`config.mk`:
```
export PLATFORM = asap7
export DESIGN_NAME = mem_access_unit_flat
export DESIGN_NICKNAME = d
export VERILOG_FILES = /design/src/rtl/pipe_pkg.sv /design/src/rtl/mem_access_unit_if.sv /design/src/rtl/mem_access_unit_mem_wb_reg.sv /design/src/rtl/mem_access_unit.sv /design/src/flat_wrapper.sv
export SDC_FILE = /design/constraint.sdc
export NUM_CORES = 1
export LEC_CHECK = 0
export ABC_AREA = 1
export BUFFER_PORTS_ARGS = -buffer_cell BUFx2_ASAP7_75t_R
export CORE_UTILIZATION = 48
export CORNER = TC
export CTS_CLUSTER_SIZE = 10
export DETAILED_ROUTE_END_ITERATION = 16
export GPL_TIMING_DRIVEN = 0
export PLACE_DENSITY_LB_ADDON = 0.05
export REMOVE_ABC_BUFFERS = 1
export SLEW_MARGIN = 20
export SYNTH_ARGS = -nofsm -noshare
export SYNTH_HDL_FRONTEND = slang
export SYNTH_SLANG_ARGS = --single-unit
```
`constraint.sdc`:
```
# times in ps, capacitances in fF
create_clock -name clk -period 350 [get_ports clk]
set_clock_uncertainty 15 [all_clocks]
set_input_delay 35 -clock clk [delete_from_list [all_inputs] [get_ports clk]]
set_output_delay 35 -clock clk [all_outputs]
set_load 10 [all_outputs]
```
`src/rtl/pipe_pkg.sv`:
```
// Shared pipeline definitions for the MEM stage: writeback select codes,
// access FSM state encodings, datapath widths and an address helper.
package pipe_pkg;

    localparam int DATA_W = 32;
    localparam int REG_W  = 5;

    localparam logic [1:0] SEL_ALU = 2'b00;
    localparam logic [1:0] SEL_MEM = 2'b01;
    localparam logic [1:0] SEL_PC4 = 2'b10;

    typedef enum logic {
        ST_IDLE = 1'b0,
        ST_WAIT = 1'b1
    } mau_state_t;

    // Drop the byte offset so the memory always sees a word address.
    function automatic logic [DATA_W-1:0] word_addr(input logic [DATA_W-1:0] a);
        return {a[DATA_W-1:2], 2'b00};
    endfunction

endpackage

```
`src/rtl/mem_access_unit_if.sv`:
```
// Data-memory request/acknowledge port. The master issues requests and
// the slave (memory) returns read data together with ack.
interface mem_access_unit_if;

    logic                        req;
    logic                        we;
    logic [pipe_pkg::DATA_W-1:0] addr;
    logic [pipe_pkg::DATA_W-1:0] wdata;
    logic [pipe_pkg::DATA_W-1:0] rdata;
    logic                        ack;

    modport master (output req, we, addr, wdata, input rdata, ack);
    modport slave  (input req, we, addr, wdata, output rdata, ack);

endinterface

```
`src/rtl/mem_access_unit_mem_wb_reg.sv`:
```
// MEM/WB pipeline register. A bubble clears the write enable and the
// alignment flag and leaves the remaining fields holding.
module mem_wb_reg
    import pipe_pkg::*;
(
    input  logic              clk,
    input  logic              nrst,
    input  logic              bubble,
    input  logic [DATA_W-1:0] wrdata,
    input  logic [REG_W-1:0]  wraddr,
    input  logic              wr_en,
    input  logic [DATA_W-1:0] pc,
    input  logic [DATA_W-1:0] inst,
    input  logic              align,
    output logic [DATA_W-1:0] WB_wrdata,
    output logic [REG_W-1:0]  WB_wraddr,
    output logic              WB_wr_en,
    output logic [DATA_W-1:0] pc_WB,
    output logic [DATA_W-1:0] WB_inst,
    output logic              align_err
);

    // Load the stage each cycle unless the MEM stage is stalled.
    always_ff @(posedge clk or negedge nrst) begin
        if (!nrst) begin
            WB_wrdata <= '0;
            WB_wraddr <= '0;
            WB_wr_en  <= 1'b0;
            pc_WB     <= '0;
            WB_inst   <= '0;
            align_err <= 1'b0;
        end else if (bubble) begin
            WB_wr_en  <= 1'b0;
            align_err <= 1'b0;
        end else begin
            WB_wrdata <= wrdata;
            WB_wraddr <= wraddr;
            WB_wr_en  <= wr_en;
            pc_WB     <= pc;
            WB_inst   <= inst;
            align_err <= align;
        end
    end

endmodule

```
`src/rtl/mem_access_unit.sv`:
```
// MEM-stage load/store unit: drives the data-memory handshake, stalls the
// front of the pipe while a request waits, aborts after TIMEOUT cycles and
// feeds the MEM/WB register. Optional MEM_FWD_EN adds combinational
// MEM-stage forwarding outputs for non-memory results.
module mem_access_unit
    import pipe_pkg::*;
#(
    parameter int TIMEOUT = 16,
    parameter int CNT_W   = 5
) (
    input  logic              clk,
    input  logic              nrst,
    input  logic [DATA_W-1:0] MEM_pc4,
    input  logic [DATA_W-1:0] MEM_ALUres,
    input  logic [DATA_W-1:0] MEM_dataB,
    input  logic [REG_W-1:0]  MEM_wraddr,
    input  logic [DATA_W-1:0] pc_MEM,
    input  logic [DATA_W-1:0] MEM_inst,
    input  logic              MEM_data_wr,
    input  logic              MEM_wr_en,
    input  logic [1:0]        MEM_sel_data,
    mem_access_unit_if.master dmem,
    output logic              stall,
    output logic [DATA_W-1:0] WB_wrdata,
    output logic [REG_W-1:0]  WB_wraddr,
    output logic              WB_wr_en,
    output logic [DATA_W-1:0] pc_WB,
    output logic [DATA_W-1:0] WB_inst,
    output logic              align_err,
    output logic              bus_err
`ifdef MEM_FWD_EN
    ,
    output logic              mem_fwd_valid,
    output logic [REG_W-1:0]  mem_fwd_addr,
    output logic [DATA_W-1:0] mem_fwd_data
`endif
);

    mau_state_t        state, state_nxt;
    logic [CNT_W-1:0]  cnt;
    logic              store, load, access, misaligned;
    logic              req, complete, abort;
    logic [DATA_W-1:0] wb_data;
    logic              wb_wr_en;

    assign store      = MEM_data_wr;
    assign load       = !MEM_data_wr && (MEM_sel_data == SEL_MEM);
    assign access     = store || load;
    assign misaligned = access && (MEM_ALUres[1:0] != 2'b00);

    // Reset gates the request combinationally so it drops the moment nrst falls.
    assign dmem.req   = nrst && req;
    assign dmem.we    = store;
    assign dmem.addr  = word_addr(MEM_ALUres);
    assign dmem.wdata = MEM_dataB;

    assign stall = nrst && access && !misaligned && !complete && !abort;

    // State register for the access FSM.
    always_ff @(posedge clk or negedge nrst) begin
        if (!nrst) state <= ST_IDLE;
        else       state <= state_nxt;
    end

    // Next state plus request/complete/abort decode.
    always_comb begin
        state_nxt = state;
        req       = 1'b0;
        complete  = 1'b0;
        abort     = 1'b0;
        case (state)
            ST_IDLE: begin
                req = access && !misaligned;
                if (req && dmem.ack)  complete  = 1'b1;
                else if (req)         state_nxt = ST_WAIT;
            end
            ST_WAIT: begin
                req = 1'b1;
                if (dmem.ack) begin
                    complete  = 1'b1;
                    state_nxt = ST_IDLE;
                end else if (cnt == CNT_W'(TIMEOUT - 1)) begin
                    abort     = 1'b1;
                    state_nxt = ST_IDLE;
                end
            end
            default: state_nxt = ST_IDLE;
        endcase
    end

    // Wait-cycle counter: zero on entry to WAIT, counts while staying there.
    always_ff @(posedge clk or negedge nrst) begin
        if (!nrst)                                         cnt <= '0;
        else if (state == ST_WAIT && state_nxt == ST_WAIT) cnt <= cnt + CNT_W'(1);
        else                                               cnt <= '0;
    end

    // Sticky record that a memory access was abandoned on timeout.
    always_ff @(posedge clk or negedge nrst) begin
        if (!nrst)      bus_err <= 1'b0;
        else if (abort) bus_err <= 1'b1;
    end

    // Writeback data select; load data is taken straight from the ack cycle.
    always_comb begin
        wb_data = MEM_ALUres;
        case (MEM_sel_data)
            SEL_MEM: wb_data = dmem.rdata;
            SEL_PC4: wb_data = MEM_pc4;
            default: wb_data = MEM_ALUres;
        endcase
    end

    // Stores never write a register, even if the decoder says so.
    assign wb_wr_en = MEM_wr_en && !store && !misaligned && !abort;

    mem_wb_reg u_mem_wb (
        .clk       (clk),
        .nrst      (nrst),
        .bubble    (stall),
        .wrdata    (wb_data),
        .wraddr    (MEM_wraddr),
        .wr_en     (wb_wr_en),
        .pc        (pc_MEM),
        .inst      (MEM_inst),
        .align     (misaligned),
        .WB_wrdata (WB_wrdata),
        .WB_wraddr (WB_wraddr),
        .WB_wr_en  (WB_wr_en),
        .pc_WB     (pc_WB),
        .WB_inst   (WB_inst),
        .align_err (align_err)
    );

`ifdef MEM_FWD_EN
    assign mem_fwd_valid = MEM_wr_en && !load && !store;
    assign mem_fwd_addr  = MEM_wraddr;
    assign mem_fwd_data  = (MEM_sel_data == SEL_PC4) ? MEM_pc4 : MEM_ALUres;
`endif

endmodule

```
`src/flat_wrapper.sv`:
```
// flat-port wrapper written by rule: the top's interface ports become plain ports
module mem_access_unit_flat import pipe_pkg::*;
#(
    parameter int TIMEOUT = 16,
    parameter int CNT_W   = 5
)
  (clk, nrst, MEM_pc4, MEM_ALUres, MEM_dataB, MEM_wraddr, pc_MEM, MEM_inst, MEM_data_wr, MEM_wr_en, MEM_sel_data, stall, WB_wrdata, WB_wraddr, WB_wr_en, pc_WB, WB_inst, align_err, bus_err, dmem_req, dmem_we, dmem_addr, dmem_wdata, dmem_rdata, dmem_ack);
  mem_access_unit_if dmem_i ();
  input  logic clk;
  input  logic nrst;
  input  logic [DATA_W-1:0] MEM_pc4;
  input  logic [DATA_W-1:0] MEM_ALUres;
  input  logic [DATA_W-1:0] MEM_dataB;
  input  logic [REG_W-1:0] MEM_wraddr;
  input  logic [DATA_W-1:0] pc_MEM;
  input  logic [DATA_W-1:0] MEM_inst;
  input  logic MEM_data_wr;
  input  logic MEM_wr_en;
  input  logic [1:0] MEM_sel_data;
  output logic stall;
  output logic [DATA_W-1:0] WB_wrdata;
  output logic [REG_W-1:0] WB_wraddr;
  output logic WB_wr_en;
  output logic [DATA_W-1:0] pc_WB;
  output logic [DATA_W-1:0] WB_inst;
  output logic align_err;
  output logic bus_err;
  output wire logic [$bits(dmem_i.req)-1:0] dmem_req;
  output wire logic [$bits(dmem_i.we)-1:0] dmem_we;
  output wire logic [$bits(dmem_i.addr)-1:0] dmem_addr;
  output wire logic [$bits(dmem_i.wdata)-1:0] dmem_wdata;
  input wire logic [$bits(dmem_i.rdata)-1:0] dmem_rdata;
  input wire logic [$bits(dmem_i.ack)-1:0] dmem_ack;
  assign dmem_req = dmem_i.req;
  assign dmem_we = dmem_i.we;
  assign dmem_addr = dmem_i.addr;
  assign dmem_wdata = dmem_i.wdata;
  assign dmem_i.rdata = dmem_rdata;
  assign dmem_i.ack = dmem_ack;
  mem_access_unit #(.TIMEOUT(TIMEOUT), .CNT_W(CNT_W)) u_core (.clk(clk), .nrst(nrst), .MEM_pc4(MEM_pc4), .MEM_ALUres(MEM_ALUres), .MEM_dataB(MEM_dataB), .MEM_wraddr(MEM_wraddr), .pc_MEM(pc_MEM), .MEM_inst(MEM_inst), .MEM_data_wr(MEM_data_wr), .MEM_wr_en(MEM_wr_en), .MEM_sel_data(MEM_sel_data), .dmem(dmem_i), .stall(stall), .WB_wrdata(WB_wrdata), .WB_wraddr(WB_wraddr), .WB_wr_en(WB_wr_en), .pc_WB(pc_WB), .WB_inst(WB_inst), .align_err(align_err), .bus_err(bus_err));
endmodule
```
==> out/results.ini, run 1 <==
[status]
outcome = complete, but fails checks
violations = negative setup slack

[global_route]
grt_pass1_vias = 8212
grt_overflow = 0
grt.total_usage = 0.128
grt_pass1_wl_um = 4220
grt_max_degree = 70

[logic_synthesis]
syn-cell-area_um2 = 95.2
yosys-top-cells-area = DFFASRHQNx1, OAI21x1, BUFx2
yosysTopAreaCellShare = 0.438
ys_seq_area_frac = 0.438
synth_cells = 695
yosys_warnings = 1
synth.distinct_cells = 21
ys_seq_elements = 110
synth_top_area_cell = DFFASRHQNx1
synth.avg_cell_area_um2 = 0.137

[sta]
worst_pin_slew_ps = 164
max_slew_margin = 0.487
whs_ps = 1.90
period_needed_ps = 350
period_share = 1.00
final_max_slew_viol_count = 0
rsz0062_at_grt = true
finalHoldViolations = 0
setup_slack_ps = -0.293
fmax_mhz = 2850
setup_violations = 1

[detailed_routing]
avgRoutedWirePerCell_um = 1.88
wl_m3_um = 1240
m4WireLength_um = 437
drt_iter0_drc = 114
dr_total_vias = 8859
drc_errors = 0
firstDrtPassIters = 4
drt-m2-wl_um = 909
wl_um = 2830
viasPerCell = 5.88
ant_nets = 0

[power_and_ir_drop]
power_uw = 989
p_leak_nw = 110
vdd_drop_max_v = 0.00237
powerDensity_nw_per_um2 = 6510

[critical_path]
cp-startpoint = nrst
path_cells = BUFx2, BUFx4, BUFx2, BUFx16f, NAND3x2, BUFx6f, BUFx6f, NOR2x2, BUFx16f, BUFx12f
path_class = in2out
cp_slowest_cell = NAND3x2
max_stage_delay_ps = 30
end_kind = output pin
critPathRequiredTime_ps = 300
r2r_slack_ps = 4
r2r-start = u_core.cnt[1]
arrival_ps = 300
path_max_fanout = 37
cp-start-kind = primary input

[clock_tree]
cts_sinks = 110
clockRootBuffer = BUFx4
clkTransAtPathRegs_ps = 35
clk_path_buf_depth = 2
cts_buffers = 9
insertion_delay_ps = 70
cts_tree = done
cts.htree.levels = 3

[finish]
nNetsFinal = 1604
layout-area-overhead-vs-synth_pct = 59.5
n_fill_cell = 981
fin_area_um2 = 152
final-instance-count-excl-fill = 1507
drive_gt1_frac = 0.513
diodes = 0

[floorplanning]
die_y_um = 16.1
fp.coreArea_um2 = 193
rows = 51
io_pins = 375
start_util = 0.492
dieArea_um2 = 259
die_w_um = 16.1

[place]
dp_slack_ps = -157
dp.cells = 1150
post_dp_cell_area_um2 = 124
io_buffers = 308
dp_hpwl_um = 2030
gp_congestion = 0.554

[flow_run]
max-cap-violations = 0

[min_path]
hp-class = in2reg
worstHoldStart = MEM_data_wr

registers in the layout, indices dropped and copies added, names as in the netlist:
signal	count
u_core.cnt	5
u_core.state	1
u_core.u_mem_wb.WB_wraddr	5
u_core.u_mem_wb.align_err	1
u_core.u_mem_wb.pc_WB	32
u_core.bus_err	1
u_core.u_mem_wb.WB_wrdata	32
u_core.u_mem_wb.WB_wr_en	1
u_core.u_mem_wb.WB_inst	32
cell usage in the layout (no fill, tap or decap), types with 5 or more instances in the layout:
cell	count
NOR3x1	32
TIEHIx1	110
AND2x2	5
INVx1	112
BUFx3	11
NAND2x1	69
BUFx6f	35
DFFASRHQNx1	110
AOI22x1	32
OAI21x1	140
NOR2x1	74
BUFx4	10
BUFx2	639
layout make-up:
type                       count  area [µm²]  area share
timing repair buffer         691        54.4       0.358
tie                          112        4.90      0.0323
tap                          102        2.97      0.0196
clock buffer                  11        1.30     0.00855
inverter                     114        5.28      0.0348
multi-input combinational    362        40.6       0.267
clock inverter                 5       0.758     0.00499
sequential                   110        41.7       0.275
per-stage QoR:
step	setup TNS, ps	utilization
after global placement	-142268	0.607
after detailed placement	-12906	0.643
final	-0.293	0.785
after CTS	-0.0659	0.747
after global routing	-54.7	0.785
after floorplan	-85881	-
worst max-delay path: cells and delay by family:
kind	cells	cell delay, ps
buffers and inverters	8	191
AND/OR/NAND/NOR	2	45
timing repair:
| action | in CTS | in global routing |
|---|---|---|
| endpoints found under the setup margin | 103 | 42 |
| pin swaps | 3 | 2 |
| hold buffers | 237 | 96 |
| setup buffers | 9 | 2 |
| endpoints found under the hold margin | 141 | 42 |
| gates resized for setup | 9 | 5 |
per-layer routing:
metal	global-route usage	vias up
M1	-	3403
M2	0.260	4520
M3	0.233	673
M4	0.0794	207
M5	0.0458	50
M6	0.0311	6
M7	0	-
report_power, final:
group	total (mW)	switching, mW	internal [mW]
Clock	0.214	0.135	0.0788
Sequential	0.337	0.0164	0.321
Combinational	0.438	0.276	0.162
worst paths after layout:
| kind | to | cells past startpoint |
|---|---|---|
| setup / recovery | stall | 10 |
| hold / removal | u_core.state | 5 |
| setup reg to reg | u_core.u_mem_wb.pc_WB[17] | 10 |
| hold reg to reg | u_core.u_mem_wb.WB_inst[28] | 1 |
| max in group asynchronous | u_core.u_mem_wb.WB_wrdata[4] | 3 |
| min in group asynchronous | u_core.u_mem_wb.WB_inst[12] | 4 |
cell families (layout without fill, tap and decap cells):
logic type / after synthesis / in the layout / share of synthesized area
xor+xnor: 3 / 3 / 0.00505
compound gates: 173 / 173 / 0.222
other cells: 2 / 112 / 0.000919
simple gates: 186 / 186 / 0.198
flops: 110 / 110 / 0.438
buf+inv: 221 / 821 / 0.137
Yosys cell counts, drive strengths merged:
library cell / n
OR3: 1
BUF: 107
NOR2: 76
AOI22: 32
NAND2: 70
AND4: 1
TIEHI: 1
AOI21: 1
OAI21: 140
NOR3: 32
TIELO: 1
INV: 114
NAND3: 1
DFFASRHQN: 110
AND2: 5
XOR2: 3
Power figures use the tool's default switching activity.
==> run 2: changes to the inputs <==
--- a/config.mk
+++ b/config.mk
@@ -7,12 +7,15 @@
 export LEC_CHECK = 0
 export ABC_AREA = 1
 export BUFFER_PORTS_ARGS = -buffer_cell BUFx2_ASAP7_75t_R
+export CAP_MARGIN = 10
 export CORE_UTILIZATION = 48
 export CORNER = TC
 export CTS_CLUSTER_SIZE = 10
 export DETAILED_ROUTE_END_ITERATION = 16
 export GPL_TIMING_DRIVEN = 0
+export MAX_ROUTING_LAYER = M5
 export PLACE_DENSITY_LB_ADDON = 0.05
+export RECOVER_POWER = 100
 export REMOVE_ABC_BUFFERS = 1
 export SLEW_MARGIN = 20
 export SYNTH_ARGS = -nofsm -noshare
==> run 2 against run 1 <==
- the run ends with negative hold slack, negative setup slack unresolved
- power down 0.11%
- non-clock buffer count up 6
- final cell count up 0.40%
- global-route usage up 3.9 points
- maximum frequency about the same
- largest power group unchanged
==> out/results.ini, run 2 (same netlist as run 1, synthesis figures left out) <==
[status]
outcome = complete, but fails checks
violations = negative hold slack, negative setup slack

[sta]
setup_violations = 1  ; unchanged
max_slew_margin = 0.416  ; -0.0708
fmax_mhz = 2850  ; about the same
rsz0062_at_grt = false
final_max_slew_viol_count = 0  ; unchanged
setup_slack_ps = -0.358  ; -0.0646 ps
period_needed_ps = 350  ; +0.0646 ps
worst_pin_slew_ps = 187  ; +22.7 ps
period_share = 1.00  ; about the same
finalHoldViolations = 1  ; +1
whs_ps = -0.332  ; -2.23 ps
tns_ps = -0.358  ; -0.0646 ps

[critical_path]
path_class = reg2reg
critPathRequiredTime_ps = 385  ; +85 ps
end_kind = flop
timing.critical_path.to = u_core.u_mem_wb.pc_WB[16]
r2r-end = u_core.u_mem_wb.pc_WB[16]
cp-startpoint = u_core.cnt[1]
ff2ff_path_depth = 9  ; -1
r2r-start = u_core.cnt[1]
path_max_fanout = 69  ; +86%
cp-start-kind = flop
arrival_ps = 385  ; +85 ps
r2r_slack_ps = -0.4  ; -4 ps

[detailed_routing]
ant_nets = 0  ; unchanged
drt_iter0_drc = 147  ; +29%
firstDrtPassIters = 4  ; unchanged
drc_errors = 0  ; unchanged
viasPerCell = 5.85  ; -0.44%
avgRoutedWirePerCell_um = 1.87  ; -0.11%
dr_total_vias = 8855  ; -0.045%
wl_um = 2840  ; +0.28%

[finish]
final_cell_mix = BUFx2, OAI21x1, INVx1
post-route-util = 0.784  ; -0.00128
layout-area-overhead-vs-synth_pct = 59.2
final-instance-count-excl-fill = 1513  ; +0.40%
nNetsFinal = 1610  ; +0.37%
fin_area_um2 = 152  ; -0.16%
diodes = 0  ; unchanged
drive_gt1_frac = 0.515  ; +0.00136
final_common_cell = BUFx2
reg.largest.list = u_core.u_mem_wb.WB_inst: 32 flops, u_core.u_mem_wb.WB_wrdata: 32 flops, u_core.u_mem_wb.pc_WB: 32 flops

[floorplanning]
start_util = 0.492  ; unchanged
die_w_um = 16.1  ; unchanged
fp.coreArea_um2 = 193  ; unchanged
rows = 51  ; unchanged
die_y_um = 16.1  ; unchanged
dieArea_um2 = 259  ; unchanged
io_pins = 375  ; unchanged

[clock_tree]
cts.htree.levels = 3  ; unchanged
insertion_delay_ps = 69  ; about the same
cts_buffers = 9  ; unchanged
clk_path_buf_depth = 2  ; unchanged
cts_sinks = 110  ; unchanged
clockRootBuffer = BUFx4
cts_tree = done
clkTransAtPathRegs_ps = 34  ; about the same

[place]
dp.cells = 1150  ; unchanged
dp_hpwl_um = 2030  ; unchanged
dp_slack_ps = -157  ; -0.324 ps
io_buffers = 308  ; unchanged
post_dp_cell_area_um2 = 124  ; unchanged
gp_congestion = 0.605  ; +9.0%

[global_route]
grt_max_degree = 70  ; unchanged
grt_use_m2 = 0.285  ; +0.0246
busiest_layer = M2
grtUsagem3 = 0.231  ; -0.00173
grt_pass1_vias = 8215  ; +0.037%
grt_overflow = 0  ; unchanged
grt.total_usage = 0.167  ; +0.0386
grt_util_m4 = 0.0708  ; -0.00858
grt_pass1_wl_um = 4210  ; -0.43%

[power_and_ir_drop]
p_leak_nw = 109  ; -0.46%
power_uw = 988  ; -0.11%
powerDensity_nw_per_um2 = 6520  ; about the same
vdd_drop_max_v = 0.00237  ; about the same

[flow_run]
max-cap-violations = 0  ; unchanged

[min_path]
hp-class = in2async

run 2: changes by cell type in the layout (fill, tap and decap cells not counted):
cell	delta
BUFx2	+4
INVx8	+1
CKINVDCx8	-1
BUFx16f	-1
BUFx24	-1
BUFx3	+2
INVx2	-1
INVx1	+1
BUFx4f	+2
run 2: layout make-up:
cell class,instances,area (µm²)
clock buffers,11,1.30
inverters,114,5.09
tie cells,112,4.90
clock inverters,5,0.758
well taps,102,2.97
flip-flops and latches,110,41.7
fillers,969,41.7
multi-input cells,362,40.6
repair buffers,697,54.3
run 2: routing by layer:
layer  part of all wire  wire length, µm  up-vias
M1                    -                -     3415
M2                 0.35             1010     4541
M3                 0.44             1240      663
M4                 0.14              408      236
M5                0.063              180        0
M6                    0                0        0
M7                    0                0        -
run 2: worst min path at each step:
stage | from | cells past startpoint | end | slack, ps
floorplan | nrst | 0 | u_core.bus_err | -1
global placement | MEM_inst[8] | 3 | u_core.u_mem_wb.WB_inst[8] | 39
detailed placement | pc_MEM[12] | 3 | u_core.u_mem_wb.pc_WB[12] | 39
CTS | dmem_rdata[10] | 5 | u_core.u_mem_wb.WB_wrdata[10] | -18
global route | nrst | 4 | u_core.u_mem_wb.WB_inst[12] | -2
finish | nrst | 4 | u_core.u_mem_wb.WB_inst[12] | -0.3
run 2: timing repair:
item                                    4_1_cts  5_1_grt
hold buffers                                237       97
setup buffers                                 9        8
endpoints found under the setup margin      103       44
endpoints found under the hold margin       141       42
gates resized for setup                       9        8
pin swaps                                     3        2
run 2: worst max-delay path, cell delays in order, from the launching register on:
cell and delay, ps:
DFFASRHQNx1 75, NOR2x2 22, NAND2x2 20, OAI21x1 15, BUFx6f 22, BUFx12f 17, NOR2x2 17, BUFx3 29
INVx8 25, OAI21x1 30
run 2: power breakdown:
part           internal (mW)  total (mW)  switching, mW  leakage, nW
registers              0.321       0.337         0.0164         19.5
logic                  0.161       0.437          0.276         87.2
clock network         0.0789       0.214          0.135         2.39
total                  0.561       0.988          0.427          109
